**config.mk**
```make
export PLATFORM = ihp-sg13g2
export DESIGN_NAME = state_level_bank
export DESIGN_NICKNAME = d
export VERILOG_FILES = /design/src/rtl/state_level_bank.sv
export SDC_FILE = /design/constraint.sdc
export NUM_CORES = 1
export LEC_CHECK = 0
export ABC_AREA = 1
export ABC_CLOCK_PERIOD_IN_PS = 1500
export BUFFER_PORTS_ARGS = -buffer_cell sg13g2_buf_4
export CORE_MARGIN = 24
export CORE_UTILIZATION = 43
export CTS_BUF_LIST = sg13g2_buf_8 sg13g2_buf_16
export DETAILED_ROUTE_END_ITERATION = 16
export MAX_ROUTING_LAYER = Metal4
export PLACE_DENSITY = 0.67
export SLEW_MARGIN = 30
export SYNTH_ARGS = -nofsm -noshare
export SYNTH_HDL_FRONTEND = slang
export SYNTH_SLANG_ARGS = --single-unit
```
**constraint.sdc**
```tcl
create_clock -name clk -period 1.5 [get_ports clk]
set_input_delay 0.15 -clock clk [delete_from_list [all_inputs] [get_ports clk]]
set_output_delay 0.15 -clock clk [all_outputs]
set_load 0.03 [all_outputs]
```
**src/rtl/state_level_bank.sv**
```systemverilog
// Bank of per-channel bounded up/down level registers with direct write, boundary flags
// and a clear-on-kill-entry event. Optional wrap-around: define STATE_BANK_WRAP_EN.
module state_level_bank #(
  parameter int BIT_ADDR       = 3,
  parameter int BIT_DATO       = 3,
  parameter int MIN_LVL        = 1,
  parameter int MAX_LVL        = 5,
  parameter int RST_LVL        = 5,
  parameter int RST_ACTIVE_CNT = 5,
  parameter int KILL_ADDR      = 4
) (
  input  logic                clk,
  input  logic                rst,
  input  logic [BIT_ADDR-1:0] state,
  input  logic                UpState,
  input  logic                DownState,
  input  logic                WrEn,
  input  logic [BIT_DATO-1:0] WrData,
  output logic [BIT_DATO-1:0] stateValue,
  output logic                AtMax,
  output logic                AtMin,
  output logic                ClrPulse
);

  localparam int                  NREG   = 2 ** BIT_ADDR;
  localparam logic [BIT_DATO-1:0] L_MIN  = BIT_DATO'(MIN_LVL);
  localparam logic [BIT_DATO-1:0] L_MAX  = BIT_DATO'(MAX_LVL);
  localparam logic [BIT_DATO-1:0] L_RST  = BIT_DATO'(RST_LVL);
  localparam logic [BIT_DATO-1:0] L_ONE  = BIT_DATO'(1);
  localparam logic [BIT_ADDR-1:0] L_KILL = BIT_ADDR'(KILL_ADDR);

  logic [BIT_DATO-1:0] r_breg [NREG];
  logic                r_clr_pulse;

  logic [BIT_DATO-1:0] w_sel;
  logic                w_active;
  logic                w_kill;
  logic [BIT_DATO-1:0] w_step_val;

  assign w_sel    = r_breg[state];
  assign w_active = (w_sel >= L_MIN) && (w_sel <= L_MAX);
  assign w_kill   = (r_breg[L_KILL] == L_MIN);

  always_comb begin
    // NOTE: default first so every path assigns w_step_val; otherwise a latch is inferred.
    w_step_val = w_sel;
    if (w_active && (UpState != DownState)) begin
      if (UpState) begin
        if (w_sel < L_MAX) w_step_val = w_sel + L_ONE;
`ifdef STATE_BANK_WRAP_EN
        else               w_step_val = L_MIN;
`else
        else               w_step_val = w_sel;
`endif
      end else begin
        if (w_sel > L_MIN) w_step_val = w_sel - L_ONE;
`ifdef STATE_BANK_WRAP_EN
        else               w_step_val = L_MAX;
`else
        else               w_step_val = w_sel;
`endif
      end
    end
  end

  // Priority: rst > bank clear > write > step.
  always_ff @(posedge clk) begin
    if (rst) begin
      // NOTE: the bank is small and its preset is functional, so every entry is reset
      // explicitly rather than left to a preload.
      for (int i = 0; i < NREG; i++)
        r_breg[i] <= (i < RST_ACTIVE_CNT) ? L_RST : '0;
      r_clr_pulse <= 1'b0;
    end else if (w_kill) begin
      for (int i = 0; i < NREG; i++)
        r_breg[i] <= '0;
      r_clr_pulse <= 1'b1;
    end else begin
      // NOTE: non-blocking assignments keep every register update on the same edge.
      r_clr_pulse <= 1'b0;
      if (WrEn) r_breg[state] <= WrData;
      else      r_breg[state] <= w_step_val;
    end
  end

  assign stateValue = w_sel;
  assign AtMax      = (w_sel == L_MAX);
  assign AtMin      = (w_sel == L_MIN);
  assign ClrPulse   = r_clr_pulse;

endmodule

```
; Yosys cells after proc, flatten, opt, wreduce, memory -nomap -nowiden
; Memory sizes are Yosys's and may differ from the RTL's.
; Index checks and enable logic that the tools add are counted.
[totals]
reg_bits = 1
ram_bits = 24
inputBits = 11
output_inout_bits = 6
elab_cells = 53
n_memories = 1
[mem_list]
columns = name, depth, word_bits, rd, rd_ports_with_merged_regs, wr, line_no
row1 = r_breg, 8, 3, 2, 0, 8, 32  ; logic [BIT_DATO-1:0] r_breg [NREG];
[classes]
add_sub_neg = 2
magnitude_cmp = 4
eq_ne = 4
muxes = 29
bitwise_logic = 9
reduce_logical = 3
[ops]
columns = operator, n
row1 = 3-bit two-way mux, 15
row2 = 1-bit two-way mux, 14
row3 = 1-bit OR, 9
row4 = "3-bit by 1-bit == test with 1-bit output, second input constant", 2
row5 = "3-bit by 1-bit adder with 3-bit output, second input constant", 1
row6 = "3-bit == test, second input constant", 1
row7 = "3-bit by 1-bit greater-or-equal comparator with 1-bit output, second input constant", 1
row8 = "3-bit by 1-bit greater-than comparator with 1-bit output, second input constant", 1
row9 = "3-bit <= comparator, second input constant", 1
row10 = "3-bit < comparator, second input constant", 1
row11 = 3-bit OR reduction, 1
row12 = "3-bit by 1-bit subtractor with 3-bit output, second input constant", 1
row13 = 1-bit logical AND, 2
row14 = 1-bit != test, 1

; Logic depth before layout (Yosys ltp)
; Gate-level depths: netlist of the first run.
[logic_depth]
ltp_word = 7
depth_mapped = 15
ltp_nobuf = 15

; Least setup slack after synthesis of the first run
; No wires, ideal clock.
[synth_path]
path_kind = input to register
from = input state[0]
to = memory r_breg[0][1]
setup_time_ns = 0.120
arrival_time_ns = 1.094
t_required_ns = 1.380
slack_ns = 0.286
cell_stages = 13
n_path_buf = 2
path_cell_list = buf_16 > buf_8 > nor2_2 > nand2_1 > nand2_1 > nor2_1 > nand2_2 > a21oi_2 > inv_1 > a21oi_1 > nand2_2 > nand3_1 > nand2_1
[synth_rtl]
columns = item, line_no
row1 = start: declaration, 14  ; input logic [BIT_ADDR-1:0] state,
row2 = end: declaration, 32

==> run summary, run 1 <==
Num ports = 17
H-tree depth = 2
DIE AREA = 0.0186 sq mm
Worst vdd ir = 3.50 mV
Synthesized-area fraction occupied by ao, oa, aoi and oai cells = 4.39%
Mean routed wirelength per cell = 20.4 microns
Worst Hold Depth = 3
GPL Wtd Cong = 0.626
Setup crit end kind = register
Core area = 0.00730 sq mm
Cell taking the most area after synthesis = dfrbpq_1
Die width = 136 microns
Inserted Diodes = 0
Via density = 5.47
GR Overflow Total = 0
Clk pin slew, worst setup/hold paths = 30 ps
Max Fclk = 729 MHz
Cts repair resizes = 0
Final hold vios = 0
Most frequent cell after synthesis = nand2_1
Number of global-route vias before repair = 1,908
Unique masters post-synth = 27
Post-route ant nets = 0
Sequential area share after synthesis = 36.6%
Worst Setup Start Kind = input port
Router iterations before antenna repair = 4
Number of tap instances = 0
Number of instances in the placed design = 332
DPL Wire Length = 5450 microns
R2R Setup Slk = 170 ps
RR Startpoint = r_breg[0][2]
Mux share of post-synthesis cell area = 0%
CTS root buf = buf_8
Measured slew at the worst slew-check pin = 214 ps
Initial antenna violation count = 0
Syn_area_per_cell = 12.8 sq um
CTS tree = built
Mapped cell area = 0.00335 sq mm
Layout cell share with drive strength beyond 1 = 18.8%
Data required time of the critical path = 1520 ps
Max Cap Viol = 0
Largest cells by area after synthesis = dfrbpq_1 (37%), nand2_1 (13%), nand3_1 (13%)
Xor-xnor portion of the synthesized cell area = 0.434%
Iter 0 DRT Violations = 81
Fillers = 458
Power Dens Cells = 409 mW/mm^2
NumNets Final = 351
Placed cell areas = 0.00390 sq mm
Critical path type = in2reg
DP Worst Slack = -14.9 ps
GRT Total Usage = 7.53%
Hold slack = 208 ps
Final WL = 6970 microns
Clk buf depth = 2
Syn Inst Count = 261
Finished Cell Area = 0.00405 sq mm
Commonest cells in the netlist = nand2_1 (62), nand3_1 (49), nor2_1 (32), dfrbpq_1 (25), nand2_2 (14)
Skew-Pair Late Insertion Delay = 150 ps
Rel. slew slack = 91.5%
RSZ-0062 raised after global routing = no
Main combinational cell family by area after synthesis = simple AND/OR/NAND/NOR gates
Starting Density = 45.8%
Row cnt = 22
Reg2reg end = r_breg[0][0]
Cts-stage hold buffer count = 0
Worst Clk Skew = 4.29 ps
Cts bufs inserted = 5
# setup viols final = 0
Final Cycle Share = 91.4%
Simple-Gate Fraction of Synth Area = 50.9%
Clock sink count = 25
IO Port Bufs = 16
Crit Path Max Fanout = 8
DR DRC count = 0
Hold Path Origin = rst
Status = finished, final reports clean
Post-route setup slack = 129 ps
Pins Over Slew Limit = 0
Area Overhead vs Synth = 21.0%
Largest net degree at the start of global routing = 9
Worst Path Arrival = 1400 ps
Top FF cell, synth = dfrbpq_1
Hold Path Sink = r_breg[1][0]
Post-synth top area share = 36.6%
Fin crit period = 1370 ps
Vias = 1,866
Pleak = 215 nW
Hold Crit Class = in2reg
R2R cell count = 12
Die Y = 136 microns
Yosys warns = 1
Final non-filler cell total = 341
Synth Register Bits = 25
First-pass GRT wire length = 11,100 microns
Max-fanout violation count = 0
==> cells by family after synthesis <==
logic type	count (synthesis)
buffers and inverters	21
flip-flops	25
other	1
AND/OR/NAND/NOR	198
XOR/XNOR	1
AO/OA/AOI/OAI	15
==> repair_timing <==
action	CTS	global route
endpoints found under the setup margin	0	5
setup buffers	0	1
endpoints found under the hold margin	0	0
==> routing by layer <==
layer	vias up	global-route usage, %	wire length [microns]
Metal5	-	-	0
Metal4	0	0	198
Metal3	37	9.15	3330
Metal2	826	13.0	3440
Metal1	1003	-	-
==> cell type report <==
class                           count  area (sq um)  area share (%)
Clock buffer                        5           118            2.91
Clock inverter                      3          16.3           0.403
Inverter                           15           105            2.60
Multi-Input combinational cell    214          1870            46.1
Sequential cell                    25          1220            30.2
Tie cell                           25           181            4.48
Timing Repair Buffer               54           539            13.3
==> sequential cells by signal (all words and copies together), names as in the netlist <==
name,count
ClrPulse,1
r_breg,24
==> worst max path at each step <==
stage               startpoint            to  slack, ps  cells past startpoint
floorplan             state[0]  r_breg[0][1]        290                     13
global placement      state[2]  r_breg[2][2]        -10                     14
detailed placement    state[1]  r_breg[2][2]        -10                     12
CTS                   state[1]  r_breg[2][2]        140                     12
global route          state[0]  r_breg[0][1]         10                     14
finish                state[0]  r_breg[0][1]        130                     14
==> worst max-delay path: stages <==
cell,delay [ps]
buf_4,100
buf_1,120
nor2_2,70
nand2_1,50
nand2_1,50
nor2_1,80
nand2_2,80
buf_2,110
a21oi_2,90
inv_1,70
a21oi_1,90
nand2_2,190
nand3_1,80
nand2_1,60
==> cells in the final DEF, fill, tap and decap left out <==
cell type	count
nor2b_2	1
buf_1	32
buf_8	6
nor2b_1	13
nand4_1	1
buf_2	4
tiehi	25
nor2_2	11
a21oi_2	2
nand2b_2	2
dfrbpq_1	25
nand2_1	62
o21ai_1	1
nor2_1	32
xnor2_1	1
inv_4	1
nand3b_1	1
nor3_2	2
a21oi_1	12
buf_4	17
nand2b_1	2
inv_2	3
nor3_1	8
inv_8	1
inv_1	13
nand2_2	14
nand3_1	49
==> stage by stage <==
step | setup TNS, ps | util [%] | power (mW)
3_3_place_gp | -28.7 | 53.4 | 1.23
6_report | 0 | 55.5 | 1.66
4_1_cts | 0 | 55.3 | 1.67
2_1_floorplan | 0 | - | 1.13
3_5_place_dp | -44.2 | 53.4 | 1.23
5_1_grt | 0 | 55.5 | 1.73
==> power breakdown <==
| group | switching (mW) | internal (mW) | total, mW |
|---|---|---|---|
| Combinational | 0.171 | 0.107 | 0.278 |
| Clock | 0.176 | 0.252 | 0.429 |
| Sequential | 0.0173 | 0.933 | 0.950 |
Note: power is estimated with default switching activity, not from simulation.
==> run 2: changes to the inputs <==
--- a/config.mk
+++ b/config.mk
@@ -6,7 +6,7 @@
 export NUM_CORES = 1
 export LEC_CHECK = 0
 export ABC_AREA = 1
-export ABC_CLOCK_PERIOD_IN_PS = 1500
+export ABC_CLOCK_PERIOD_IN_PS = 1270
 export BUFFER_PORTS_ARGS = -buffer_cell sg13g2_buf_4
 export CORE_MARGIN = 24
 export CORE_UTILIZATION = 43
==> constraint.sdc (replaced) <==
create_clock -name clk -period 1.27 [get_ports clk]
set_input_delay 0.127 -clock clk [delete_from_list [all_inputs] [get_ports clk]]
set_output_delay 0.127 -clock clk [all_outputs]
set_load 0.03 [all_outputs]
==> run 2 against run 1 <==
  * Total power rose by 22%
  * Core utilization increased by 5.0 points
  * Routed wire length rose by 4.1%
  * Register-to-register slack got worse by 130 ps
  * Non-clock buffer count grew 16
  * Sequential share of layout area is 2.4 points lower
  * Final area rose by 9.0%
  * Via count is 3.0% higher
  * First-iteration DRC count up 37%
  * Largest cell class unchanged
==> run summary, run 2 (synthesized netlist as in run 1, its figures left out) <==
CTS root buf = buf_8
Status = finished, final reports clean
GR Overflow Total = 0 (unchanged)
IO Port Bufs = 16 (unchanged)
Slowest CP cell = nand3_1
Worst Hold Depth = 3 (unchanged)
Pins Over Slew Limit = 0 (unchanged)
Hold slack = 178 ps (-30.0 ps)
Largest net degree at the start of global routing = 9 (unchanged)
Die Y = 136 microns (unchanged)
Number of global-route vias before repair = 1,896 (-0.63%)
First-pass GRT wire length = 11,200 microns (+0.71%)
RR Startpoint = r_breg[4][1]
Area Overhead vs Synth = 32.0%
Cts-stage hold buffer count = 0 (unchanged)
DIE AREA = 0.0186 sq mm (unchanged)
Clock sink count = 25 (unchanged)
Via density = 5.38 (-1.6%)
H-tree depth = 2 (unchanged)
Final WL = 7260 microns (+4.1%)
Hold Crit Class = in2reg
Final Cycle Share = 98.0%
GPL Wtd Cong = 0.578 (-7.6%)
Most common cell after layout, fill and taps aside = nand2_1
Clk buf depth = 2 (unchanged)
RSZ-0062 raised after global routing = yes
Finished Cell Area = 0.00442 sq mm (+9.0%)
# setup viols final = 0 (unchanged)
Most used cell, CP = nand3_1
Max incr delay on CP = 120 ps (-70 ps)
R2R Setup Slk = 40 ps (-130 ps)
Crit Path Max Fanout = 8 (unchanged)
DP Worst Slack = -169 ps (-154 ps)
CTS tree = built
Crit-path cells = buf_16 -> buf_16 -> nand3_1 -> buf_1 -> nor2b_1 -> nor2_1 -> nand2_1 -> nor2_2 -> nand2_2 -> o21ai_1 -> nand3_1 -> buf_8 -> nand3_1 -> nand2_1
Worst Path Arrival = 1260 ps (-140 ps)
Commonest cells after routing, fill and taps aside = nand2_1 (58), nand3_1 (49), buf_1 (42), nor2_1 (26), tiehi (25)
Starting Density = 45.8% (unchanged)
Final non-filler cell total = 357 (+4.7%)
Pleak = 206 nW (-4.3%)
NumNets Final = 367 (+4.6%)
Max reg flops = 24 (unchanged)
Data required time of the critical path = 1290 ps (-230 ps)
Skew-Pair Late Insertion Delay = 150 ps (about the same)
Number of tap instances = 0 (unchanged)
Placed cell areas = 0.00397 sq mm (+1.7%)
Num ports = 17 (unchanged)
Clk pin slew, worst setup/hold paths = 30 ps (about the same)
DPL Wire Length = 5460 microns (about the same)
Hold Path Origin = rst
Router iterations before antenna repair = 4 (unchanged)
Rel. slew slack = 92.7% (+1.2 points)
Die width = 136 microns (unchanged)
Critical path type = in2reg
Initial antenna violation count = 0 (unchanged)
Final Power = 2.03 mW (+22%)
Cts bufs inserted = 5 (unchanged)
Measured slew at the worst slew-check pin = 184 ps (-29.7 ps)
Max Cap Viol = 0 (unchanged)
Worst Clk Skew = 4.96 ps (+0.669 ps)
Worst Setup Start Kind = input port
Post-route ant nets = 0 (unchanged)
Post-route setup slack = 24.8 ps (-104 ps)
Core area = 0.00730 sq mm (unchanged)
Setup crit end kind = register
Worst vdd ir = 3.34 mV (-4.4%)
R2R cell count = 10 (-2)
Hold Path Sink = r_breg[0][2]
Number of instances in the placed design = 338 (+1.8%)
Mean routed wirelength per cell = 20.3 microns (-0.56%)
Final hold vios = 0 (unchanged)
Worst path bufs/invs = 4 (unchanged)
DR DRC count = 0 (unchanged)
Inserted Diodes = 0 (unchanged)
Power Dens Cells = 459 mW/mm^2 (+12%)
Max-fanout violation count = 0 (unchanged)
Setup_tns = 0 ps (unchanged)
Iter 0 DRT Violations = 111 (+37%)
Max Fclk = 803 MHz
Reg2reg end = r_breg[3][2]
Layout cell share with drive strength beyond 1 = 24.6% (+5.9 points)
Vias = 1,922 (+3.0%)
Util after Layout = 60.5% (+5.0 points)
Row cnt = 22 (unchanged)
Fin crit period = 1250 ps
Most flops, register = r_breg
CP delay by family, top = simple AND/OR/NAND/NOR gates
GRT Total Usage = 7.49% (-0.046 points)
-- run 2: cell types whose count changed in the layout (fill, tap and decap cells not counted), sizes merged --
cell / previous run / this run
buf: 59 / 75
-- run 2: final cells by class --
class	instances	area, sq um
Fill cell	410	2890
Multi-Input combinational cell	214	1950
Sequential cell	25	1230
Timing Repair Buffer	70	813
Tie cell	25	181
Clock buffer	5	118
Inverter	15	116
Clock inverter	3	16.3
-- run 2: how the worst max path moves through the flow --
stage	to	cells after the start	from	slack [ps]
2_1_floorplan	r_breg[0][1]	13	state[0]	80
3_3_place_gp	r_breg[0][1]	16	state[0]	-160
3_5_place_dp	r_breg[5][1]	16	state[0]	-170
4_1_cts	r_breg[3][2]	16	state[1]	10
5_1_grt	r_breg[5][0]	15	state[1]	-70
6_report	r_breg[3][2]	14	state[1]	20
-- run 2: timing repair --
item / 4_1_cts / 5_1_grt
pin swaps: 1 / 22
endpoints found under the setup margin: 8 / 26
setup buffers: 3 / 10
resized for setup: 1 / 33
-- run 2: layer usage --
| metal | GRT usage [%] | wire (microns) | share of wire, % |
|---|---|---|---|
| Metal5 | - | 0 | 0 |
| Metal4 | 0 | 288 | 4.0 |
| Metal3 | 9.07 | 3350 | 46 |
| Metal2 | 12.9 | 3610 | 50 |
-- run 2: power by group --
group	switching (mW)	internal [mW]
clock network	0.214	0.298
logic	0.220	0.175
registers	0.0200	1.10
-- run 2: worst reg2reg max path, stage by stage, from the launching register on --
cell      delay [ps]
dfrbpq_2         200
nor2b_1           80
nor2_1            80
nand2_1          100
nor2_2           110
nand2_2           90
o21ai_1          100
nand3_1          120
buf_8            120
nand3_1           50
nand2_1           80
==> run 3: changes to the inputs <==
--- a/config.mk
+++ b/config.mk
@@ -5,7 +5,6 @@
 export SDC_FILE = /design/constraint.sdc
 export NUM_CORES = 1
 export LEC_CHECK = 0
-export ABC_AREA = 1
 export ABC_CLOCK_PERIOD_IN_PS = 1270
 export BUFFER_PORTS_ARGS = -buffer_cell sg13g2_buf_4
 export CORE_MARGIN = 24
@@ -13,7 +12,8 @@
 export CTS_BUF_LIST = sg13g2_buf_8 sg13g2_buf_16
 export DETAILED_ROUTE_END_ITERATION = 16
 export MAX_ROUTING_LAYER = Metal4
-export PLACE_DENSITY = 0.67
+export PLACE_DENSITY = 0.68
+export SKIP_CTS_REPAIR_TIMING = 1
 export SLEW_MARGIN = 30
 export SYNTH_ARGS = -nofsm -noshare
 export SYNTH_HDL_FRONTEND = slang
==> run 3 against run 2 <==
  * The flow now finishes with violations (negative setup slack)
  * First-iteration DRC count is 36% lower
  * Fmax fell by 16%
  * Final area is 11% lower
  * Largest power group unchanged
  * Highest routed layer unchanged
==> run summary, run 3 <==
Status = finished with violations
Max Fclk = 672 MHz (-16%)
Mean routed wirelength per cell = 20.5 microns (+0.98%)
Cell taking the most area after synthesis = dfrbpq_1
Largest net degree at the start of global routing = 9 (unchanged)
Starting Density = 45.7% (-0.086 points)
Yosys warns = 1 (unchanged)
Post-synth top area share = 40.2% (+3.6 points)
Worst Clk Skew = 1.70 ps (-3.26 ps)
Worst Setup Start Kind = register
Router iterations before antenna repair = 4 (unchanged)
First-pass GRT wire length = 9620 microns (-14%)
Clk buf depth = 2 (unchanged)
Synthesized-area fraction occupied by ao, oa, aoi and oai cells = 16.4% (+12 points)
NumNets Final = 306 (-17%)
Iter 0 DRT Violations = 71 (-36%)
Data required time of the critical path = 1280 ps (about the same)
Post-route setup slack = -219 ps (-244 ps)
Row cnt = 21 (-4.5%)
Main combinational cell family by area after synthesis = simple AND/OR/NAND/NOR gates
Final Cycle Share = 117% (+19 points)
Inserted Diodes = 0 (unchanged)
Clock sink count = 25 (unchanged)
CTS root buf = buf_8
Sequential area share after synthesis = 40.2% (+3.6 points)
Num ports = 17 (unchanged)
Xor-xnor portion of the synthesized cell area = 0.476% (+0.042 points)
Crit Path Max Fanout = 8 (unchanged)
Commonest cells in the netlist = o21ai_1 (29), dfrbpq_1 (25), nand3_1 (19), nor2_1 (16), a21oi_1 (13)
Metal3 Use GR = 7.46% (-1.6 points)
Max Cap Viol = 0 (unchanged)
H-tree depth = 2 (unchanged)
Most common cell after layout, fill and taps aside = buf_1
Setup crit end kind = register
Measured slew at the worst slew-check pin = 240 ps (+56.2 ps)
Busiest grt layer = Metal2
Worst vdd ir = 5.72 mV (+71%)
Fin crit period = 1490 ps (+244 ps)
Most flops, register = r_breg
Die width = 132 microns (-2.9%)
RSZ-0062 raised after global routing = yes
GRT Total Usage = 6.59% (-0.90 points)
GR Util Metal2 = 12.1% (-0.86 points)
Power Dens Cells = 509 mW/mm^2 (+11%)
Pins Over Slew Limit = 0 (unchanged)
Commonest cells after routing, fill and taps aside = buf_1 (48), o21ai_1 (29), tiehi (25), dfrbpq_1 (23), nand3_1 (19)
# setup viols final = 27 (+27)
GPL Wtd Cong = 0.629 (+8.7%)
Most frequent cell after synthesis = o21ai_1
Clk pin slew, worst setup/hold paths = 30 ps (about the same)
Util after Layout = 58.9% (-1.6 points)
CTS tree = built
Vias = 1,673 (-13%)
Simple-Gate Fraction of Synth Area = 27.0% (-24 points)
Syn_area_per_cell = 15.2 sq um (+18%)
Pleak = 194 nW (-6.1%)
Cts bufs inserted = 5 (unchanged)
Final hold vios = 0 (unchanged)
DPL Wire Length = 4820 microns (-12%)
Max reg flops = 24 (unchanged)
Core area = 0.00667 sq mm (-8.7%)
Skew-Pair Late Insertion Delay = 140 ps (about the same)
GR Overflow Total = 0 (unchanged)
Top FF cell, synth = dfrbpq_1
Worst Path Arrival = 1500 ps (+240 ps)
Unique masters post-synth = 35 (+30%)
Mapped cell area = 0.00305 sq mm (-8.9%)
Via density = 5.65 (+5.0%)
Number of global-route vias before repair = 1,629 (-14%)
Synth Register Bits = 25 (unchanged)
Hold Crit Class = reg2reg
Largest cells by area after synthesis = dfrbpq_1 (40%), o21ai_1 (8.6%), nand3_1 (5.7%)
GR Layer Usage Metal4 = 0% (unchanged)
Failing checks = negative setup slack
Layout cell share with drive strength beyond 1 = 15.5% (-9.1 points)
Number of tap instances = 0 (unchanged)
Die Y = 132 microns (-2.9%)
Final WL = 6080 microns (-16%)
Critical path type = reg2reg
Mux share of post-synthesis cell area = 5.59% (+5.6 points)
Fillers = 377 (-8.0%)
DR DRC count = 0 (unchanged)
Rel. slew slack = 90.4% (-2.2 points)
Final Power = 2.00 mW (-1.5%)
Max-fanout violation count = 0 (unchanged)
IO Port Bufs = 16 (unchanged)
Post-route ant nets = 0 (unchanged)
Syn Inst Count = 201 (-23%)
DIE AREA = 0.0175 sq mm (-5.8%)
Area Overhead vs Synth = 28.8%
Initial antenna violation count = 0 (unchanged)
run 3: cell count changes in the layout (fill, tap and decap cells not counted), sizes merged, moves of 9 or more:
| cell | delta |
|---|---|
| buf | +9 |
| nand2 | -64 |
| nand3 | -30 |
| nor2 | -27 |
| nor2b | -9 |
| o21ai | +28 |
run 3: cell families (layout without fill, tap and decap cells):
group,Yosys count,count (layout)
xor gates and xnor gates,1,1
other,1,25
and+or+nand+nor,88,88
buffers and inverters,27,98
muxes,7,7
AOI/OAI and AO/OA,52,52
DFF,25,25
run 3: final timing paths:
kind                            cells after the start  slack, ps            to    startpoint
worst max-delay path                               11       -220  r_breg[1][1]  r_breg[1][2]
worst min-delay path                                2        290  r_breg[7][1]  r_breg[7][1]
worst max register to register                     11       -220  r_breg[1][1]  r_breg[1][2]
worst min register to register                      2        290  r_breg[7][1]  r_breg[7][1]
run 3: report_power, final:
group          total (mW)  internal (mW)  switching [mW]
combinational       0.390          0.186           0.204
sequential           1.11           1.10          0.0151
clock               0.498          0.298           0.200
run 3: worst max-delay path, stage by stage, from the launching register on:
cell      delay (ps)
dfrbpq_2         180
mux2_2           130
mux4_1           190
a221oi_1         100
buf_2            130
buf_1             90
buf_1             70
nand4_1          110
o21ai_1           80
nor4_2            80
buf_8             90
o21ai_1          100
run 3: layout make-up:
class / count / area [sq um] / area share, %
Tie cell: 25 / 181 / 4.62
Clock inverter: 3 / 16.3 / 0.416
Clock buffer: 5 / 118 / 3.00
Inverter: 11 / 88.9 / 2.26
Timing Repair Buffer: 79 / 780 / 19.9
Sequential cell: 25 / 1230 / 31.3
Multi-Input combinational cell: 148 / 1520 / 38.6
run 3: layer usage:
layer | vias to the layer above | routed length, microns
Metal1 | 899 | -
Metal2 | 750 | 3290
Metal3 | 24 | 2670
Metal4 | 0 | 113
Metal5 | - | 0
run 3: stage by stage:
step	hold slack (ps)	worst slack (ps)	cell area, sq um	instances	setup TNS, ps
final	288	-219	3930	296	-4770
after global routing	312	-314	3930	296	-7260
after CTS	291	-363	3850	289	-6830
after detailed placement	283	-428	3710	281	-8140
after global placement	281	-414	3710	281	-8310
after floorplan	265	-244	3260	225	-4020
